[config.mk]
export PLATFORM = ihp-sg13g2
export DESIGN_NAME = cpu_regfile_mp
export DESIGN_NICKNAME = d
export VERILOG_FILES = /design/src/rtl/cpu_regfile_mp.sv
export SDC_FILE = /design/constraint.sdc
export NUM_CORES = 1
export LEC_CHECK = 0
export BUFFER_PORTS_ARGS = -buffer_cell sg13g2_buf_2
export CORE_MARGIN = 20
export CORE_UTILIZATION = 40
export CTS_BUF_LIST = sg13g2_buf_2
export DETAILED_ROUTE_END_ITERATION = 16
export PLACE_DENSITY_LB_ADDON = 0.12
export SLEW_MARGIN = 10
export SYNTH_ARGS = -nofsm -noshare
export SYNTH_HDL_FRONTEND = slang
export SYNTH_SLANG_ARGS = --single-unit
export TNS_END_PERCENT = 100
[constraint.sdc]
create_clock -name clk -period 2 [get_ports clk]
set_input_delay 0 -clock clk [delete_from_list [all_inputs] [get_ports clk]]
set_output_delay 0 -clock clk [all_outputs]
set_load 0.02 [all_outputs]
[src/rtl/cpu_regfile_mp.sv]
// Multi-port register file for the 8-bit CPU datapath: one write port, NUM_RD read ports,
// and an in-place increment/decrement port for pointer registers.
module cpu_regfile_mp #(
    parameter int unsigned DATA_W   = 8,
    parameter int unsigned NUM_REGS = 8,
    parameter int unsigned ADDR_W   = $clog2(NUM_REGS),
    parameter int unsigned NUM_RD   = 2,
    parameter int unsigned REG_RD   = 0,
    parameter int unsigned BYPASS   = 1
) (
    input  logic                     clk,
    input  logic                     reset,
    input  logic                     wr_en,
    input  logic [ADDR_W-1:0]        wr_sel,
    input  logic [DATA_W-1:0]        wr_data,
    input  logic                     idu_en,
    input  logic                     idu_dec,
    input  logic [ADDR_W-1:0]        idu_sel,
    input  logic [NUM_RD*ADDR_W-1:0] rd_sel,
    input  logic [NUM_RD-1:0]        rd_oe,
    output logic [NUM_RD*DATA_W-1:0] rd_data,
    output logic                     idu_wrap,
    output logic                     idu_zero,
    output logic [DATA_W-1:0]        rega,
    output logic [DATA_W-1:0]        regb
);

    logic [DATA_W-1:0]        regs_q [NUM_REGS];
    logic [DATA_W-1:0]        idu_cur;
    logic [DATA_W-1:0]        idu_res;
    logic                     idu_wrap_d, idu_zero_d;
    logic                     idu_wrap_q, idu_zero_q;
    logic                     idu_ok;
    logic [ADDR_W-1:0]        rd_sel_k;
    logic [DATA_W-1:0]        rd_val_k;
    logic [NUM_RD*DATA_W-1:0] rd_comb;

    assign idu_ok = 32'(idu_sel) < NUM_REGS;

    // Flags follow the computed result even when a colliding write discards it.
    always_comb begin
        idu_cur = '0;
        if (idu_ok) begin
            idu_cur = regs_q[idu_sel];
        end
        idu_res    = idu_dec ? idu_cur - DATA_W'(1) : idu_cur + DATA_W'(1);
        idu_wrap_d = idu_dec ? (idu_cur == '0) : (idu_cur == '1);
        idu_zero_d = (idu_res == '0);
    end

    always_ff @(posedge clk) begin
        if (reset) begin
            for (int unsigned i = 0; i < NUM_REGS; i++) begin
                regs_q[i] <= '0;
            end
            idu_wrap_q <= 1'b0;
            idu_zero_q <= 1'b0;
        end else begin
            for (int unsigned i = 0; i < NUM_REGS; i++) begin
                if (wr_en && wr_sel == ADDR_W'(i)) begin
                    regs_q[i] <= wr_data;
                end else if (idu_en && idu_sel == ADDR_W'(i)) begin
                    regs_q[i] <= idu_res;
                end
            end
            if (idu_en) begin
                idu_wrap_q <= idu_wrap_d;
                idu_zero_q <= idu_zero_d;
            end
        end
    end

    // Out-of-range selects read as zero and are never forwarded.
    always_comb begin
        rd_comb  = '0;
        rd_sel_k = '0;
        rd_val_k = '0;
        for (int unsigned k = 0; k < NUM_RD; k++) begin
            rd_sel_k = rd_sel[k*ADDR_W +: ADDR_W];
            rd_val_k = '0;
            if (32'(rd_sel_k) < NUM_REGS) begin
                rd_val_k = regs_q[rd_sel_k];
                if (BYPASS != 0) begin
                    if (wr_en && wr_sel == rd_sel_k) begin
                        rd_val_k = wr_data;
                    end else if (idu_en && idu_sel == rd_sel_k) begin
                        rd_val_k = idu_res;
                    end
                end
            end
            if (rd_oe[k]) begin
                rd_comb[k*DATA_W +: DATA_W] = rd_val_k;
            end
        end
    end

    if (REG_RD != 0) begin : g_reg_rd
        logic [NUM_RD*DATA_W-1:0] rd_q;
        always_ff @(posedge clk) begin
            if (reset) begin
                rd_q <= '0;
            end else begin
                rd_q <= rd_comb;
            end
        end
        assign rd_data = rd_q;
    end else begin : g_comb_rd
        assign rd_data = rd_comb;
    end

    assign idu_wrap = idu_wrap_q;
    assign idu_zero = idu_zero_q;
    assign rega     = regs_q[0];
    assign regb     = regs_q[1];

endmodule

[ihp-sg13g2_excerpts/config.mk]
# Some lines of ihp-sg13g2/config.mk
# A value set with ?= is a default, which the design's own settings replace.
export DONT_USE_CELLS += \
sg13g2_lgcp_1 \
sg13g2_sighold \
sg13g2_slgcp_1 \
sg13g2_dfrbp_2
export IO_PLACER_V ?= Metal2
export IO_PLACER_H ?= Metal3
export MIN_ROUTING_LAYER    ?= Metal2
export MAX_ROUTING_LAYER    ?= Metal5
[ihp-sg13g2_excerpts/tech.lef]
# Some lines of ihp-sg13g2/lef/sg13g2_tech.lef
LAYER Metal1
  TYPE ROUTING ;
  DIRECTION HORIZONTAL ;
  PITCH 0.42 ;
  WIDTH 0.16 ;
END Metal1
LAYER Metal2
  TYPE ROUTING ;
  DIRECTION VERTICAL ;
  PITCH 0.48 ;
  WIDTH 0.20 ;
END Metal2
LAYER Metal3
  TYPE ROUTING ;
  DIRECTION HORIZONTAL ;
  PITCH 0.42 ;
  WIDTH 0.20 ;
END Metal3
LAYER Metal4
  TYPE ROUTING ;
  DIRECTION VERTICAL ;
  PITCH 0.48 ;
  WIDTH 0.20 ;
END Metal4
LAYER Metal5
  TYPE ROUTING ;
  DIRECTION HORIZONTAL ;
  PITCH 0.42 ;
  WIDTH 0.20 ;
END Metal5
# Some lines of ihp-sg13g2/lef/sg13g2_stdcell.lef
SITE CoreSite
  CLASS CORE ;
  SIZE 0.48 BY 3.78 ;
END CoreSite
[ihp-sg13g2_excerpts/setRC.tcl]
# Some lines of ihp-sg13g2/setRC.tcl
# kohm/um and pF/um, for estimates until the routed wires are extracted.
set_layer_rc -layer Metal2 -resistance 2.53519E-03 -capacitance 1.69121E-04
set_layer_rc -layer Metal3 -resistance 1.54329E-03 -capacitance 1.82832E-04
set_layer_rc -layer Metal4 -resistance 6.31424E-04 -capacitance 1.66454E-04
set_layer_rc -layer Metal5 -resistance 6.84051E-04 -capacitance 8.57431E-05
set_wire_rc -signal -resistance 2.07259E-03 -capacitance 1.73072E-04
set_wire_rc -clock -resistance 2.48603E-03 -capacitance 1.44812E-04
[ihp-sg13g2_excerpts/cells.lib]
/* Excerpt of the cell library that the flow read, with its values unchanged. Cells: for some kinds
   of gate, the type with the most instances after synthesis of run 1. Some cells of the worst setup
   path after synthesis of run 1 are included. Delay tables are given for some arcs of that path.
   The other tables are samples, cut to their first index points. Other cells, attributes and tables
   are omitted. */
/* ihp-sg13g2/lib/sg13g2_stdcell_typ_1p20V_25C.lib */
library (sg13g2_stdcell_typ_1p20V_25C) {
  delay_model : table_lookup;
  capacitive_load_unit (1,pf);
  leakage_power_unit : "1pW";
  time_unit : "1ns";
  voltage_unit : "1V";
  nom_temperature : 25;
  nom_voltage : 1.2;
  operating_conditions (sg13g2_stdcell_typ_1p20V_25C) {
    process : 1;
    temperature : 25;
    voltage : 1.2;
  }
  lu_table_template (TIMING_DELAY_7x7ds1) {
    variable_1 : input_net_transition;
    variable_2 : total_output_net_capacitance;
  }
  power_lut_template (passive_POWER_7x1ds1) {
    variable_1 : input_transition_time;
  }
  cell (sg13g2_buf_1) {
    area : 7.2576;
    cell_leakage_power : 110.317;
    pin (X) {
      direction : "output";
      function : "A";
    }
    pin (A) {
      direction : "input";
      capacitance : 0.00226339;
      rise_capacitance : 0.00229273;
      fall_capacitance : 0.00223405;
    }
  }
  cell (sg13g2_buf_4) {
    area : 14.5152;
    pin (X) {
      direction : "output";
      function : "A";
      timing () {
        related_pin : "A";
        timing_sense : positive_unate;
        timing_type : combinational;
        cell_fall (TIMING_DELAY_7x7ds1) {
          index_1 ("0.0186, 0.0966, 0.174, 0.3294, 0.6408, 1.263, 2.5074");
          index_2 ("0.001, 0.0936, 0.156, 0.2592, 0.432, 0.72, 1.2");
          values ( \
            "0.0624446, 0.126646, 0.162059, 0.219971, 0.3164, 0.47678, 0.744084", \
            "0.0998451, 0.165055, 0.200625, 0.258456, 0.354944, 0.515315, 0.782426", \
            "0.124525, 0.191821, 0.227359, 0.285247, 0.381483, 0.541902, 0.809068", \
            "0.159644, 0.231784, 0.267445, 0.325087, 0.421314, 0.581694, 0.848629", \
            "0.206049, 0.287523, 0.324136, 0.381138, 0.476863, 0.636349, 0.903047", \
            "0.260422, 0.356317, 0.393672, 0.451581, 0.546171, 0.704788, 0.970741", \
            "0.316414, 0.433542, 0.476436, 0.536923, 0.632485, 0.792146, 1.05667" \
          );
        }
      }
    }
    pin (A) {
      direction : "input";
      capacitance : 0.00370215;
      rise_capacitance : 0.0038592;
      fall_capacitance : 0.00354511;
    }
  }
  cell (sg13g2_dfrbpq_1) {
    area : 48.9888;
    cell_leakage_power : 510.516;
    pin (Q) {
      direction : "output";
      function : "IQ";
    }
    pin (CLK) {
      direction : "input";
      capacitance : 0.00276968;
      rise_capacitance : 0.00296935;
      fall_capacitance : 0.00253673;
      internal_power () {
        rise_power (passive_POWER_7x1ds1) {
          index_1 ("0.0186, 0.0966, 0.174");
          values ( \
            "0.0110468, 0.0106605, 0.0106869" \
          );
        }
      }
    }
    pin (D) {
      direction : "input";
      capacitance : 0.00141962;
      rise_capacitance : 0.00140953;
      fall_capacitance : 0.00142972;
    }
    pin (RESET_B) {
      direction : "input";
      capacitance : 0.00508666;
      rise_capacitance : 0.00509659;
      fall_capacitance : 0.00507838;
    }
    ff (IQ,IQN) {
      clear : "RESET_B'";
      clocked_on : "CLK";
      next_state : "D";
    }
  }
  cell (sg13g2_nand2_1) {
    area : 7.2576;
    cell_leakage_power : 81.2456;
    pin (Y) {
      direction : "output";
      function : "!(A*B)";
    }
    pin (A) {
      direction : "input";
      capacitance : 0.00288593;
      rise_capacitance : 0.00292764;
      fall_capacitance : 0.00284422;
    }
    pin (B) {
      direction : "input";
      capacitance : 0.00297812;
      rise_capacitance : 0.00309603;
      fall_capacitance : 0.0028602;
    }
  }
  cell (sg13g2_nand4_1) {
    area : 10.8864;
    pin (Y) {
      direction : "output";
      function : "!(A*B*C*D)";
      timing () {
        related_pin : "C";
        timing_sense : negative_unate;
        timing_type : combinational;
        cell_fall (TIMING_DELAY_7x7ds1) {
          index_1 ("0.0186, 0.0966, 0.174, 0.3294, 0.6408, 1.263, 2.5074");
          index_2 ("0.001, 0.0234, 0.039, 0.0648, 0.108, 0.18, 0.3");
          values ( \
            "0.0791897, 0.257114, 0.379621, 0.581898, 0.920276, 1.48483, 2.42468", \
            "0.10484, 0.287102, 0.410026, 0.612881, 0.951772, 1.51633, 2.45636", \
            "0.122763, 0.31317, 0.436788, 0.639716, 0.978718, 1.5433, 2.48382", \
            "0.149237, 0.359991, 0.487556, 0.692292, 1.03187, 1.59691, 2.53813", \
            "0.184844, 0.43981, 0.57861, 0.793643, 1.13878, 1.70466, 2.64554", \
            "0.231357, 0.56474, 0.728882, 0.968928, 1.3381, 1.91894, 2.86522", \
            "0.305536, 0.750595, 0.96008, 1.24848, 1.67121, 2.30329, 3.28792" \
          );
        }
      }
    }
    pin (A) {
      direction : "input";
      capacitance : 0.00287103;
      rise_capacitance : 0.00290247;
      fall_capacitance : 0.00283958;
    }
    pin (B) {
      direction : "input";
      capacitance : 0.00301034;
      rise_capacitance : 0.00310698;
      fall_capacitance : 0.00291369;
    }
    pin (C) {
      direction : "input";
      capacitance : 0.00302907;
      rise_capacitance : 0.00313842;
      fall_capacitance : 0.00291972;
    }
    pin (D) {
      direction : "input";
      capacitance : 0.00299934;
      rise_capacitance : 0.00312127;
      fall_capacitance : 0.00287742;
    }
  }
  cell (sg13g2_o21ai_1) {
    area : 9.072;
    cell_leakage_power : 126.64;
    pin (Y) {
      direction : "output";
      function : "!((A1+A2)*B1)";
    }
    pin (A1) {
      direction : "input";
      capacitance : 0.00337155;
      rise_capacitance : 0.00346418;
      fall_capacitance : 0.00327892;
    }
    pin (A2) {
      direction : "input";
      capacitance : 0.0033406;
      rise_capacitance : 0.00352754;
      fall_capacitance : 0.00315366;
    }
    pin (B1) {
      direction : "input";
      capacitance : 0.00320963;
      rise_capacitance : 0.00329962;
      fall_capacitance : 0.00311964;
    }
  }
  cell (sg13g2_or3_1) {
    area : 12.7008;
    pin (X) {
      direction : "output";
      function : "(A+B+C)";
      timing () {
        related_pin : "B";
        timing_sense : positive_unate;
        timing_type : combinational;
        cell_fall (TIMING_DELAY_7x7ds1) {
          index_1 ("0.0186, 0.0966, 0.174, 0.3294, 0.6408, 1.263, 2.5074");
          index_2 ("0.001, 0.0234, 0.039, 0.0648, 0.108, 0.18, 0.3");
          values ( \
            "0.128107, 0.203094, 0.240933, 0.300179, 0.396809, 0.556906, 0.823261", \
            "0.156272, 0.231527, 0.269774, 0.328907, 0.425563, 0.585704, 0.852069", \
            "0.177169, 0.254006, 0.292505, 0.351961, 0.448708, 0.608977, 0.87564", \
            "0.209146, 0.28931, 0.328312, 0.388304, 0.485781, 0.645965, 0.91237", \
            "0.253286, 0.340232, 0.380473, 0.440705, 0.538595, 0.699444, 0.966367", \
            "0.31122, 0.411361, 0.453286, 0.516435, 0.613602, 0.774322, 1.04102", \
            "0.38955, 0.50993, 0.557556, 0.623937, 0.725409, 0.886033, 1.15326" \
          );
        }
      }
    }
    pin (A) {
      direction : "input";
      capacitance : 0.00259423;
      rise_capacitance : 0.00260481;
      fall_capacitance : 0.00258366;
    }
    pin (B) {
      direction : "input";
      capacitance : 0.00252763;
      rise_capacitance : 0.00256438;
      fall_capacitance : 0.00249088;
    }
    pin (C) {
      direction : "input";
      capacitance : 0.00240308;
      rise_capacitance : 0.00249939;
      fall_capacitance : 0.00230678;
    }
  }
}
-- Use of the excerpt's cells after synthesis of run 1
- cells by type (library cell ; number ; area of all instances (um2)):
    o21ai_1 ; 102 ; 925.3
    nand2_1 ; 83 ; 602.4
    dfrbpq_1 ; 66 ; 3233.3
    buf_1 ; 57 ; 413.7
    buf_4 ; 9 ; 130.6
    nand4_1 ; 5 ; 54.4
    or3_1 ; 2 ; 25.4
    other types (32) ; 364 ; 5063.3
    all cells ; 688 ; 10448.4

-- Slew, load and delay along the worst setup path after synthesis of run 1
OpenSTA, ideal clock, no wires.
- path kind: register -> register
- launch clock arrival: 0.0000 ns
- arcs (library cell ; arc ; edges ; input slew (ns) ; output load (pF) ; cell delay (ns)):
    dfrbpq_1 ; CLK->Q ; rise->rise ; 0.0000 ; 0.0316 ; 0.2351
    mux2_1 ; A0->X ; rise->rise ; 0.1358 ; 0.0028 ; 0.1305
    mux4_1 ; A0->X ; rise->rise ; 0.0328 ; 0.0057 ; 0.1601
    and2_1 ; B->X ; rise->rise ; 0.0455 ; 0.0087 ; 0.1053
    buf_8 ; A->X ; rise->rise ; 0.0490 ; 0.0213 ; 0.0786
    nand4_1 ; C->Y ; rise->fall ; 0.0255 ; 0.0081 ; 0.1383
    or3_1 ; B->X ; fall->fall ; 0.1348 ; 0.0113 ; 0.2015
    and3_1 ; C->X ; fall->fall ; 0.0599 ; 0.0036 ; 0.0962
    buf_4 ; A->X ; fall->fall ; 0.0253 ; 0.0272 ; 0.0838
    nor4_1 ; A->Y ; fall->rise ; 0.0356 ; 0.0028 ; 0.1434
    a21o_1 ; A2->X ; rise->rise ; 0.1168 ; 0.0014 ; 0.1255
- arrival: 1.4984 ns
- required time: 1.8831 ns
- setup slack: 0.3847 ns

==> results_dict.tcl, run 1 <==
set metrics [dict create \
    outcome "finished with violations" \
    violations "max-fanout violations, negative setup slack" \
    worst_ep_arrival_time_ns 2.30 \
    drt_iter0_drc 566 \
    drv_fanout 1 \
    min_from "wr_data[4]" \
    timing.rr.end "idu_zero$_SDFFE_PP0P_" \
    multi_input_area_um2 6430 \
    critPathBufInv 8 \
    grt_max_degree 17 \
    first_global_vias 5943 \
    clk_latency_ns 0.37 \
    cts.sinks 66 \
    io_pins 61 \
    antennaDiodeCount 0 \
    numCtsBuffers 17 \
    p_total_mw 3.22 \
    slew_violations 0 \
    fillers 1599 \
    core_um2 25600 \
    rrSetupSlack_ns -0.05 \
    cp_slowest_cell "mux4_1" \
    timing.rr.start "regs_q[5][1]$_DFFE_PP_" \
    vias 6191 \
    crit_family "buffers and inverters" \
    ys_types 39 \
    synth_area_um2 10400 \
    seq_area_um2 3250 \
    fmax_ghz 0.489 \
    crit_path_end_kind "register" \
    power.leakage_nw 869 \
    antenna_found_initial 0 \
    postRouteAntennaNets 0 \
    grt_util_all_layers_pct 10.4 \
    hold_class "input pin to register" \
    route.metal4.wl_um 2210 \
    setup_ws_ns -0.0454 \
    cts-root-buf "buf_2" \
    rows 42 \
    finClkSkew_ns 0.0263 \
    fin_hold_ws_ns 0.0644 \
    crit_path_max_incr_delay_ns 0.22 \
    min_period_ns 2.05 \
    fin_nets 943 \
    start_util_pct 40.8 \
    dieArea_um2 40700 \
    yosysSeqAreaShare_pct 30.9 \
    whs_path_depth 4 \
    rsz0062_at_grt "yes" \
    drive_above_1_share_pct 13.3 \
    dp_slack_ns 0.00566 \
    clk_pin_slew_worst_paths_ns 0.08 \
    wl_metal3_um 14800 \
    num_tap_cells 0 \
    tightest_slew_ns 0.968 \
    min_to "regs_q[6][4]$_SDFFCE_PP0P_" \
    r2r_cells 16 \
    gp_congestion 0.520 \
    htreeDepth 4 \
    dp_hpwl_um 24700 \
    setup_viol 3 \
    routedWlPerCell_um 34.6 \
    gr-total-overflow 0 \
    port-buffer-count 60 \
    first_pass_iters 4 \
    crit_chain "mux4_1, mux2_1, nand2b_2, a221oi_1, buf_2, mux2_2, buf_1, buf_1, buf_1, buf_1, buf_1, buf_1, buf_1, xnor2_1, and4_1, a21o_1" \
    crit_path_start_kind "register" \
    p_per_area_nw_per_um2 260 \
    path_class "register to register" \
    utilization_pct 48.3 \
    cts_buffer_depth 2 \
    synth_flop_cell "dfrbpq_1" \
    cts_tree "built" \
    slew_headroom_pct 61.4 \
    maxCapViolCount 0 \
    avgSynthCellArea_um2 15.2 \
    cp_common_cell "buf_1" \
    ys_warn_count 1 \
    grt_first_pass_wirelength_um 46200 \
    area_growth_pct 18.4 \
    wirelength_um 32100 \
    critPathRequiredTime_ns 2.26 \
    finalHoldViolations 0 \
    die_h_um 202 \
    metal2Wirelength_um 15100 \
    critPathMaxFanout 6 \
    final_cell_mix "133 x buf_1, 102 x o21ai_1, 85 x buf_2" \
    fin_crit_sh_pct 102 \
    floorplan.die.width_um 202 \
    syn_inst 688 \
    ys_ff_latch 66 \
    ir_worst_vdd_v 0.0110 \
    drc 0 \
    setup_tns_ns -0.0841 \
    routed_via_density 6.67 \
    final_common_cell "buf_1" \
]
==> cell families (layout without fill, tap and decap cells) <==
family / count (synthesis) / count (layout) / synth area share (%)
other: 1 / 66 / 0.0695
and+or+nand+nor: 268 / 268 / 21.8
muxes: 77 / 77 / 21.6
AOI/OAI and AO/OA: 166 / 166 / 15.3
buffers and inverters: 93 / 268 / 7.88
xor gates and xnor gates: 17 / 17 / 2.36
DFF: 66 / 66 / 30.9
==> flip-flops by register name, summed over array words and instances (netlist names) <==
| register | count |
|---|---|
| idu_zero | 1 |
| regs_q | 64 |
| idu_wrap | 1 |
==> how the worst max path moves through the flow <==
stage | from | to | cells past startpoint
floorplan | regs_q[1][0]$_SDFFCE_PN0P_ | idu_zero$_SDFFE_PP0P_ | 10
global placement | idu_sel[1] | regs_q[1][6]$_SDFFCE_PN0P_ | 10
detailed placement | idu_sel[1] | regs_q[1][6]$_SDFFCE_PN0P_ | 10
CTS | regs_q[3][1]$_SDFFCE_PN0P_ | rd_data[4] | 10
global route | regs_q[5][1]$_DFFE_PP_ | rd_data[4] | 10
finish | regs_q[5][1]$_DFFE_PP_ | idu_zero$_SDFFE_PP0P_ | 16
==> metrics by stage <==
step	std cells	instance area, um2
after floorplan	753	10900
after global placement	834	11500
after detailed placement	834	11500
after CTS	893	12000
after global routing	928	12400
final	928	12400
==> per-layer routing <==
metal	share of wire [%]	vias to the layer above	track usage (%)
Metal1	-	2952	-
Metal2	47	2922	24.2
Metal3	46	306	17.3
Metal4	6.9	11	0.691
Metal5	0.15	-	0
==> timing repair <==
item / CTS / global route
gates resized for setup: 17 / 12
hold buffers: 9 / 0
setup buffers: 19 / 36
endpoints found under the setup margin: 12 / 14
pin swaps: 5 / 28
hold endpoints to repair: 37 / 0
==> worst min-delay path, delay by kind of cell <==
family,cells,cell delay [ns]
AOI/OAI and AO/OA,1,0.08
buffers and inverters,3,0.31
==> area by class of cell <==
| class | count | area share (%) |
|---|---|---|
| Sequential cell | 66 | 26.3 |
| Tie cell | 66 | 3.87 |
| Clock buffer | 17 | 1.25 |
| Clock inverter | 14 | 0.616 |
| Inverter | 20 | 0.924 |
| Timing Repair Buffer | 217 | 15.0 |
| Multi-Input combinational cell | 528 | 52.0 |
==> report_power, final <==
| part | internal [mW] | total, mW | switching (mW) |
|---|---|---|---|
| sequential | 1.85 | 1.89 | 0.0419 |
| clock | 0.187 | 0.555 | 0.367 |
| combinational | 0.355 | 0.770 | 0.415 |
| total | 2.39 | 3.22 | 0.824 |
==> synthesized netlist by cell type, drive strengths merged (4+ instances only) <==
cell,count,area [um2]
a21o,6,76.2
a21oi,35,328
a221oi,5,72.6
a22oi,18,195
and2,17,154
and4,4,58.1
buf,73,709
dfrbpq,66,3230
inv,20,114
mux2,34,619
mux4,43,1640
nand2,84,613
nand2b,24,223
nand3,23,209
nand4,5,54.4
nor2,47,348
nor2b,12,109
nor3,37,343
nor4,4,43.5
o21ai,102,925
or2,4,36.3
xnor2,15,218
Note: power is estimated with default switching activity, not from simulation.
==> run 2: changes to the inputs <==
==> constraint.sdc (replaced) <==
create_clock -name clk -period 2 [get_ports clk]
set_input_delay 0.1 -clock clk [delete_from_list [all_inputs] [get_ports clk]]
set_output_delay 0.1 -clock clk [all_outputs]
set_load 0.02 [all_outputs]
==> results_dict.tcl, run 2 (synthesized netlist as in run 1, its figures left out) <==
set metrics [dict create \
    outcome "finished with violations" \
    violations "max-fanout violations, negative setup slack" \
    p_per_area_nw_per_um2 259 \
    path_class "register to primary output" \
    start_util_pct 40.8 \
    min_period_ns 2.05 \
    finClkSkew_ns 0.0269 \
    first_pass_iters 5 \
    setup_viol 7 \
    clk_pin_slew_worst_paths_ns 0.07 \
    wl_metal3_um 14000 \
    fin_nets 931 \
    core_um2 25600 \
    highest_layer "Metal5" \
    min_from "wr_data[7]" \
    timing.rr.end "regs_q[6][7]$_SDFFCE_PP0P_" \
    route.metal4.wl_um 1990 \
    finalHoldViolations 0 \
    largest_reg_flops 64 \
    fillers 1597 \
    dp_hpwl_um 24300 \
    area_growth_pct 17.5 \
    setup_ws_ns -0.0494 \
    crit_path_max_incr_delay_ns 0.21 \
    antenna_found_initial 0 \
    grt_max_degree 17 \
    grt_util_all_layers_pct 9.96 \
    floorplan.die.width_um 202 \
    gp_congestion 0.536 \
    tightest_slew_ns 0.528 \
    metal2Wirelength_um 14700 \
    cp.depth 10 \
    cts_tree "built" \
    setup_tns_ns -0.251 \
    antennaDiodeCount 0 \
    crit_chain "mux4_1, mux2_1, nand2b_2, a221oi_1, buf_2, a21o_1, nand4_1, mux2_1, o21ai_1, buf_2" \
    cts_buffer_depth 2 \
    crit_path_start_kind "register" \
    vias 6021 \
    ir_worst_vdd_v 0.00902 \
    min_to "regs_q[1][7]$_SDFFCE_PN0P_" \
    num_tap_cells 0 \
    drt_iter0_drc 482 \
    clk_latency_ns 0.37 \
    timing.rr.start "regs_q[5][1]$_DFFE_PP_" \
    first_global_vias 5987 \
    critPathMaxFanout 5 \
    fin_crit_sh_pct 102 \
    dp_cells 844 \
    numCtsBuffers 17 \
    gr-total-overflow 0 \
    r2r_cells 12 \
    drive_above_1_share_pct 14.3 \
    rows 42 \
    cts.sinks 66 \
    io_pins 61 \
    crit_path_end_kind "primary output" \
    crit_start "regs_q[5][1]$_DFFE_PP_" \
    wirelength_um 30700 \
    worst_ep_arrival_time_ns 1.95 \
    critPathBufInv 2 \
    dieArea_um2 40700 \
    postRouteAntennaNets 0 \
    top_register "regs_q" \
    fin_hold_ws_ns 0.0417 \
    rrSetupSlack_ns 0.10 \
    fmax_ghz 0.488 \
    rsz0062_at_grt "yes" \
    cp_slowest_cell "mux4_1" \
    crit_family "multiplexers" \
    utilization_pct 47.9 \
    final_cell_mix "116 x buf_1, 102 x o21ai_1, 94 x buf_2" \
    htreeDepth 4 \
    final_common_cell "buf_1" \
    slew_headroom_pct 78.9 \
    routed_via_density 6.57 \
    slew_violations 0 \
    p_total_mw 3.18 \
    power.leakage_nw 877 \
    whs_path_depth 3 \
    cts-root-buf "buf_2" \
    drv_fanout 1 \
    maxCapViolCount 0 \
    critPathRequiredTime_ns 1.90 \
    die_h_um 202 \
    grt_first_pass_wirelength_um 44700 \
    instances_no_fill 916 \
    routedWlPerCell_um 33.5 \
    drc 0 \
    port-buffer-count 60 \
    hold_class "input pin to register" \
]
[run 2: power by group]
group	switching (mW)	internal (mW)
logic	0.396	0.345
clock network	0.358	0.187
registers	0.0436	1.85
total	0.797	2.38
[run 2: worst max-delay path by stage]
| stage | endpoint |
|---|---|
| 2_1_floorplan | rd_data[13] |
| 6_report | rd_data[13] |
| 4_1_cts | rd_data[13] |
| 3_3_place_gp | regs_q[6][7]$_SDFFCE_PP0P_ |
| 5_1_grt | rd_data[13] |
| 3_5_place_dp | regs_q[6][7]$_SDFFCE_PP0P_ |
[run 2: routing by layer]
metal	GRT usage, %	up-vias
Metal1	-	2921
Metal2	23.4	2852
Metal3	16.4	244
Metal4	0.788	4
Metal5	0	-
[run 2: timing repair]
item | in CTS | in global routing
pin swaps | 14 | 18
endpoints found under the hold margin | 14 | 1
setup buffers | 19 | 22
hold buffers | 5 | 1
endpoints found under the setup margin | 11 | 19
gates resized for setup | 17 | 11
[run 2: final cells by class]
| type | instances | area, um2 | share of cell area (%) |
|---|---|---|---|
| multi-input combinational | 528 | 6420 | 52.3 |
| timing repair buffer | 205 | 1770 | 14.4 |
| clock buffer | 17 | 154 | 1.26 |
| clock inverter | 14 | 76.2 | 0.621 |
| inverter | 20 | 114 | 0.931 |
| tie | 66 | 479 | 3.90 |
| sequential | 66 | 3260 | 26.5 |
[run 2: metrics by stage]
step | area [um2] | worst slack [ns]
floorplan | 10900 | 0.363
global route | 12300 | -0.229
finish | 12300 | -0.0494
detailed placement | 11600 | 0.0152
global placement | 11600 | 0.00200
CTS | 12100 | -0.0716
[run 2: tightest hold or removal path: cells and delay by family]
family	cells	cell delay (ns)
AOI/OAI and AO/OA	2	0.16
buffers and inverters	1	0.10
==> run 3: changes to the inputs <==
Settings changed: ABC_AREA set to 1.
==> results_dict.tcl, run 3 <==
set metrics [dict create \
    p_per_area_nw_per_um2 267 \
    yosysSeqAreaShare_pct 31.3 \
    fin_crit_sh_pct 98.2 \
    synth_flop_cell "dfrbpq_1" \
    antenna_found_initial 0 \
    p_switching_mw 0.988 \
    pwr-share-seq_pct 57.7 \
    hold_class "input pin to register" \
    ys_warn_count 1 \
    cts_tree "built" \
    postRouteAntennaNets 0 \
    antennaDiodeCount 0 \
    violations "max-fanout violations" \
    ir_worst_vdd_v 0.00471 \
    grt_first_pass_wirelength_um 49500 \
    routed_via_density 6.31 \
    wirelength_um 34000 \
    drt_iter0_drc 765 \
    critPathMaxFanout 4 \
    first_global_vias 6840 \
    cp_slowest_cell "dfrbpq_1" \
    area_growth_pct 21.6 \
    worst_ep_arrival_time_ns 2.21 \
    path_class "register to register" \
    clk_latency_ns 0.38 \
    synth.largest_area_cell "dfrbpq_1" \
    fillers 1638 \
    vias 7218 \
    top_register "regs_q" \
    gp_congestion 0.526 \
    clkPwrFrac_pct 16.0 \
    final_cell_mix "175 x o21ai_1, 128 x buf_1, 115 x inv_1" \
    setup_tns_ns 0 \
    swShare_pct 29.4 \
    synth_area_um2 10300 \
    first_pass_iters 4 \
    critPathRequiredTime_ns 2.25 \
    synth_top_area_share_pct 31.3 \
    finalHoldViolations 0 \
    cp_common_cell "buf_1" \
    routedWlPerCell_um 29.8 \
    cts.sinks 66 \
    seq_area_um2 3280 \
    io_pins 61 \
    ys_ff_latch 66 \
    crit_path_start_kind "register" \
    drive_above_1_share_pct 17.2 \
    port-buffer-count 60 \
    finClkSkew_ns 0.0150 \
    avgSynthCellArea_um2 11.5 \
    crit_chain "inv_2, o21ai_1, nor2_1, nand2b_2, inv_1, nand2_1, nor2b_2, xnor2_1, buf_1, buf_1, buf_1, buf_1, buf_1, buf_1, buf_1, buf_1, buf_1, nor2_2, nand2_2, nor3_2, nand2_1, a21oi_1" \
    maxCapViolCount 0 \
    crit_path_end_kind "register" \
    yosys-top-cells-area "dfrbpq_1 31%, o21ai_1 15%, a21oi_1 11%" \
    route.metal4.wl_um 2330 \
    crit_family "buffers and inverters" \
    dp_hpwl_um 27500 \
    tightest_slew_ns 0.429 \
    fmax_ghz 0.509 \
    grt_util_all_layers_pct 11.3 \
    grt_max_degree 17 \
    cts_buffer_depth 2 \
    cts-root-buf "buf_2" \
    floorplan.die.width_um 201 \
    syn_inst 898 \
    die_h_um 201 \
    crit_path_max_incr_delay_ns 0.19 \
    htreeDepth 4 \
    gr-total-overflow 0 \
    drv_fanout 1 \
    multi_input_area_um2 6090 \
    power.leakage_nw 796 \
    num_tap_cells 0 \
    p_total_mw 3.36 \
    synth_most_common_cell "o21ai_1" \
    drc 0 \
    fin_nets 1159 \
    start_util_pct 41.6 \
    metal2Wirelength_um 16100 \
    core_um2 24800 \
    numCtsBuffers 17 \
    wl_metal3_um 15600 \
    p_comb_share_pct 26.3 \
    yosys-top-cells-count "175 x o21ai_1, 131 x nand2_1, 121 x a21oi_1" \
    slew_headroom_pct 82.9 \
    final_common_cell "o21ai_1" \
    critPathBufInv 11 \
    outcome "finished with violations" \
    rows 41 \
    slew_violations 0 \
    clk_pin_slew_worst_paths_ns 0.07 \
    rsz0062_at_grt "yes" \
    ys_types 31 \
    dieArea_um2 40300 \
    largest_reg_flops 64 \
    min_period_ns 1.96 \
    setup_viol 0 \
    p_int_mw 2.37 \
]
==> run 3: kinds of logic after synthesis <==
| kind of cell | after synthesis | share of synthesized area [%] |
|---|---|---|
| and+or+nand+nor | 294 | 23.2 |
| AOI/OAI and AO/OA | 355 | 32.8 |
| DFF | 66 | 31.3 |
| buffers and inverters | 176 | 11.7 |
| xor gates and xnor gates | 6 | 0.843 |
| other | 1 | 0.0703 |
==> run 3: power groups by stage <==
stage	clock, mW	sequential (mW)	combinational [mW]
2_1_floorplan	0	1.94	0.470
3_3_place_gp	0	1.96	0.733
5_1_grt	0.618	1.94	0.962
3_5_place_dp	0	1.96	0.732
6_report	0.536	1.94	0.883
4_1_cts	0.552	1.94	0.779
==> run 3: final timing paths <==
| path | from | to | slack, ns | cells after the start |
|---|---|---|---|---|
| worst max-delay path | regs_q[6][2]$_SDFFCE_PP0P_ | idu_zero$_SDFFE_PP0P_ | 0.04 | 22 |
| worst min-delay path | wr_data[1] | regs_q[0][1]$_SDFFCE_PN0P_ | 0.05 | 3 |
| worst max register to register | regs_q[6][2]$_SDFFCE_PP0P_ | idu_zero$_SDFFE_PP0P_ | 0.04 | 22 |
| worst min register to register | regs_q[3][7]$_SDFFCE_PN0P_ | regs_q[3][7]$_SDFFCE_PN0P_ | 0.30 | 2 |
==> run 3: stage by stage <==
stage          setup WS, ns  cells  cell area, um2  hold WS, ns  utilization, %
4_1_cts             0.00277   1107           12000      0.00549            48.3
3_3_place_gp          0.116   1051           11500        0.284            46.1
5_1_grt              -0.133   1144           12600      0.00489            50.6
3_5_place_dp         0.0487   1051           11500        0.288            46.1
6_report             0.0364   1144           12600       0.0485            50.6
2_1_floorplan         0.517    963           10800        0.227               -
==> run 3: what timing repair did <==
action	4_1_cts	5_1_grt
gates resized for setup	32	54
pin swaps	8	38
setup buffers	18	35
endpoints found under the setup margin	12	17
hold buffers	7	3
endpoints found under the hold margin	12	5
==> run 3: layer usage <==
| metal | vias up | part of all wire (%) | global-route usage [%] |
|---|---|---|---|
| Metal1 | 3533 | - | - |
| Metal2 | 3361 | 47 | 26.7 |
| Metal3 | 320 | 46 | 18.9 |
| Metal4 | 4 | 6.8 | 0.367 |
| Metal5 | - | 0.085 | 0 |
==> run 3: layout make-up <==
cell class / instances / share of cell area (%)
Inverter: 116 / 5.47
Clock inverter: 14 / 0.607
Sequential cell: 66 / 26.1
Clock buffer: 17 / 1.23
Timing Repair Buffer: 210 / 14.3
Multi-Input combinational cell: 655 / 48.5
Tie cell: 66 / 3.81
==> run 3: worst min-delay path, cell delays in order <==
cell     delay (ns)
buf_2          0.13
a22oi_1        0.10
o21ai_1        0.05
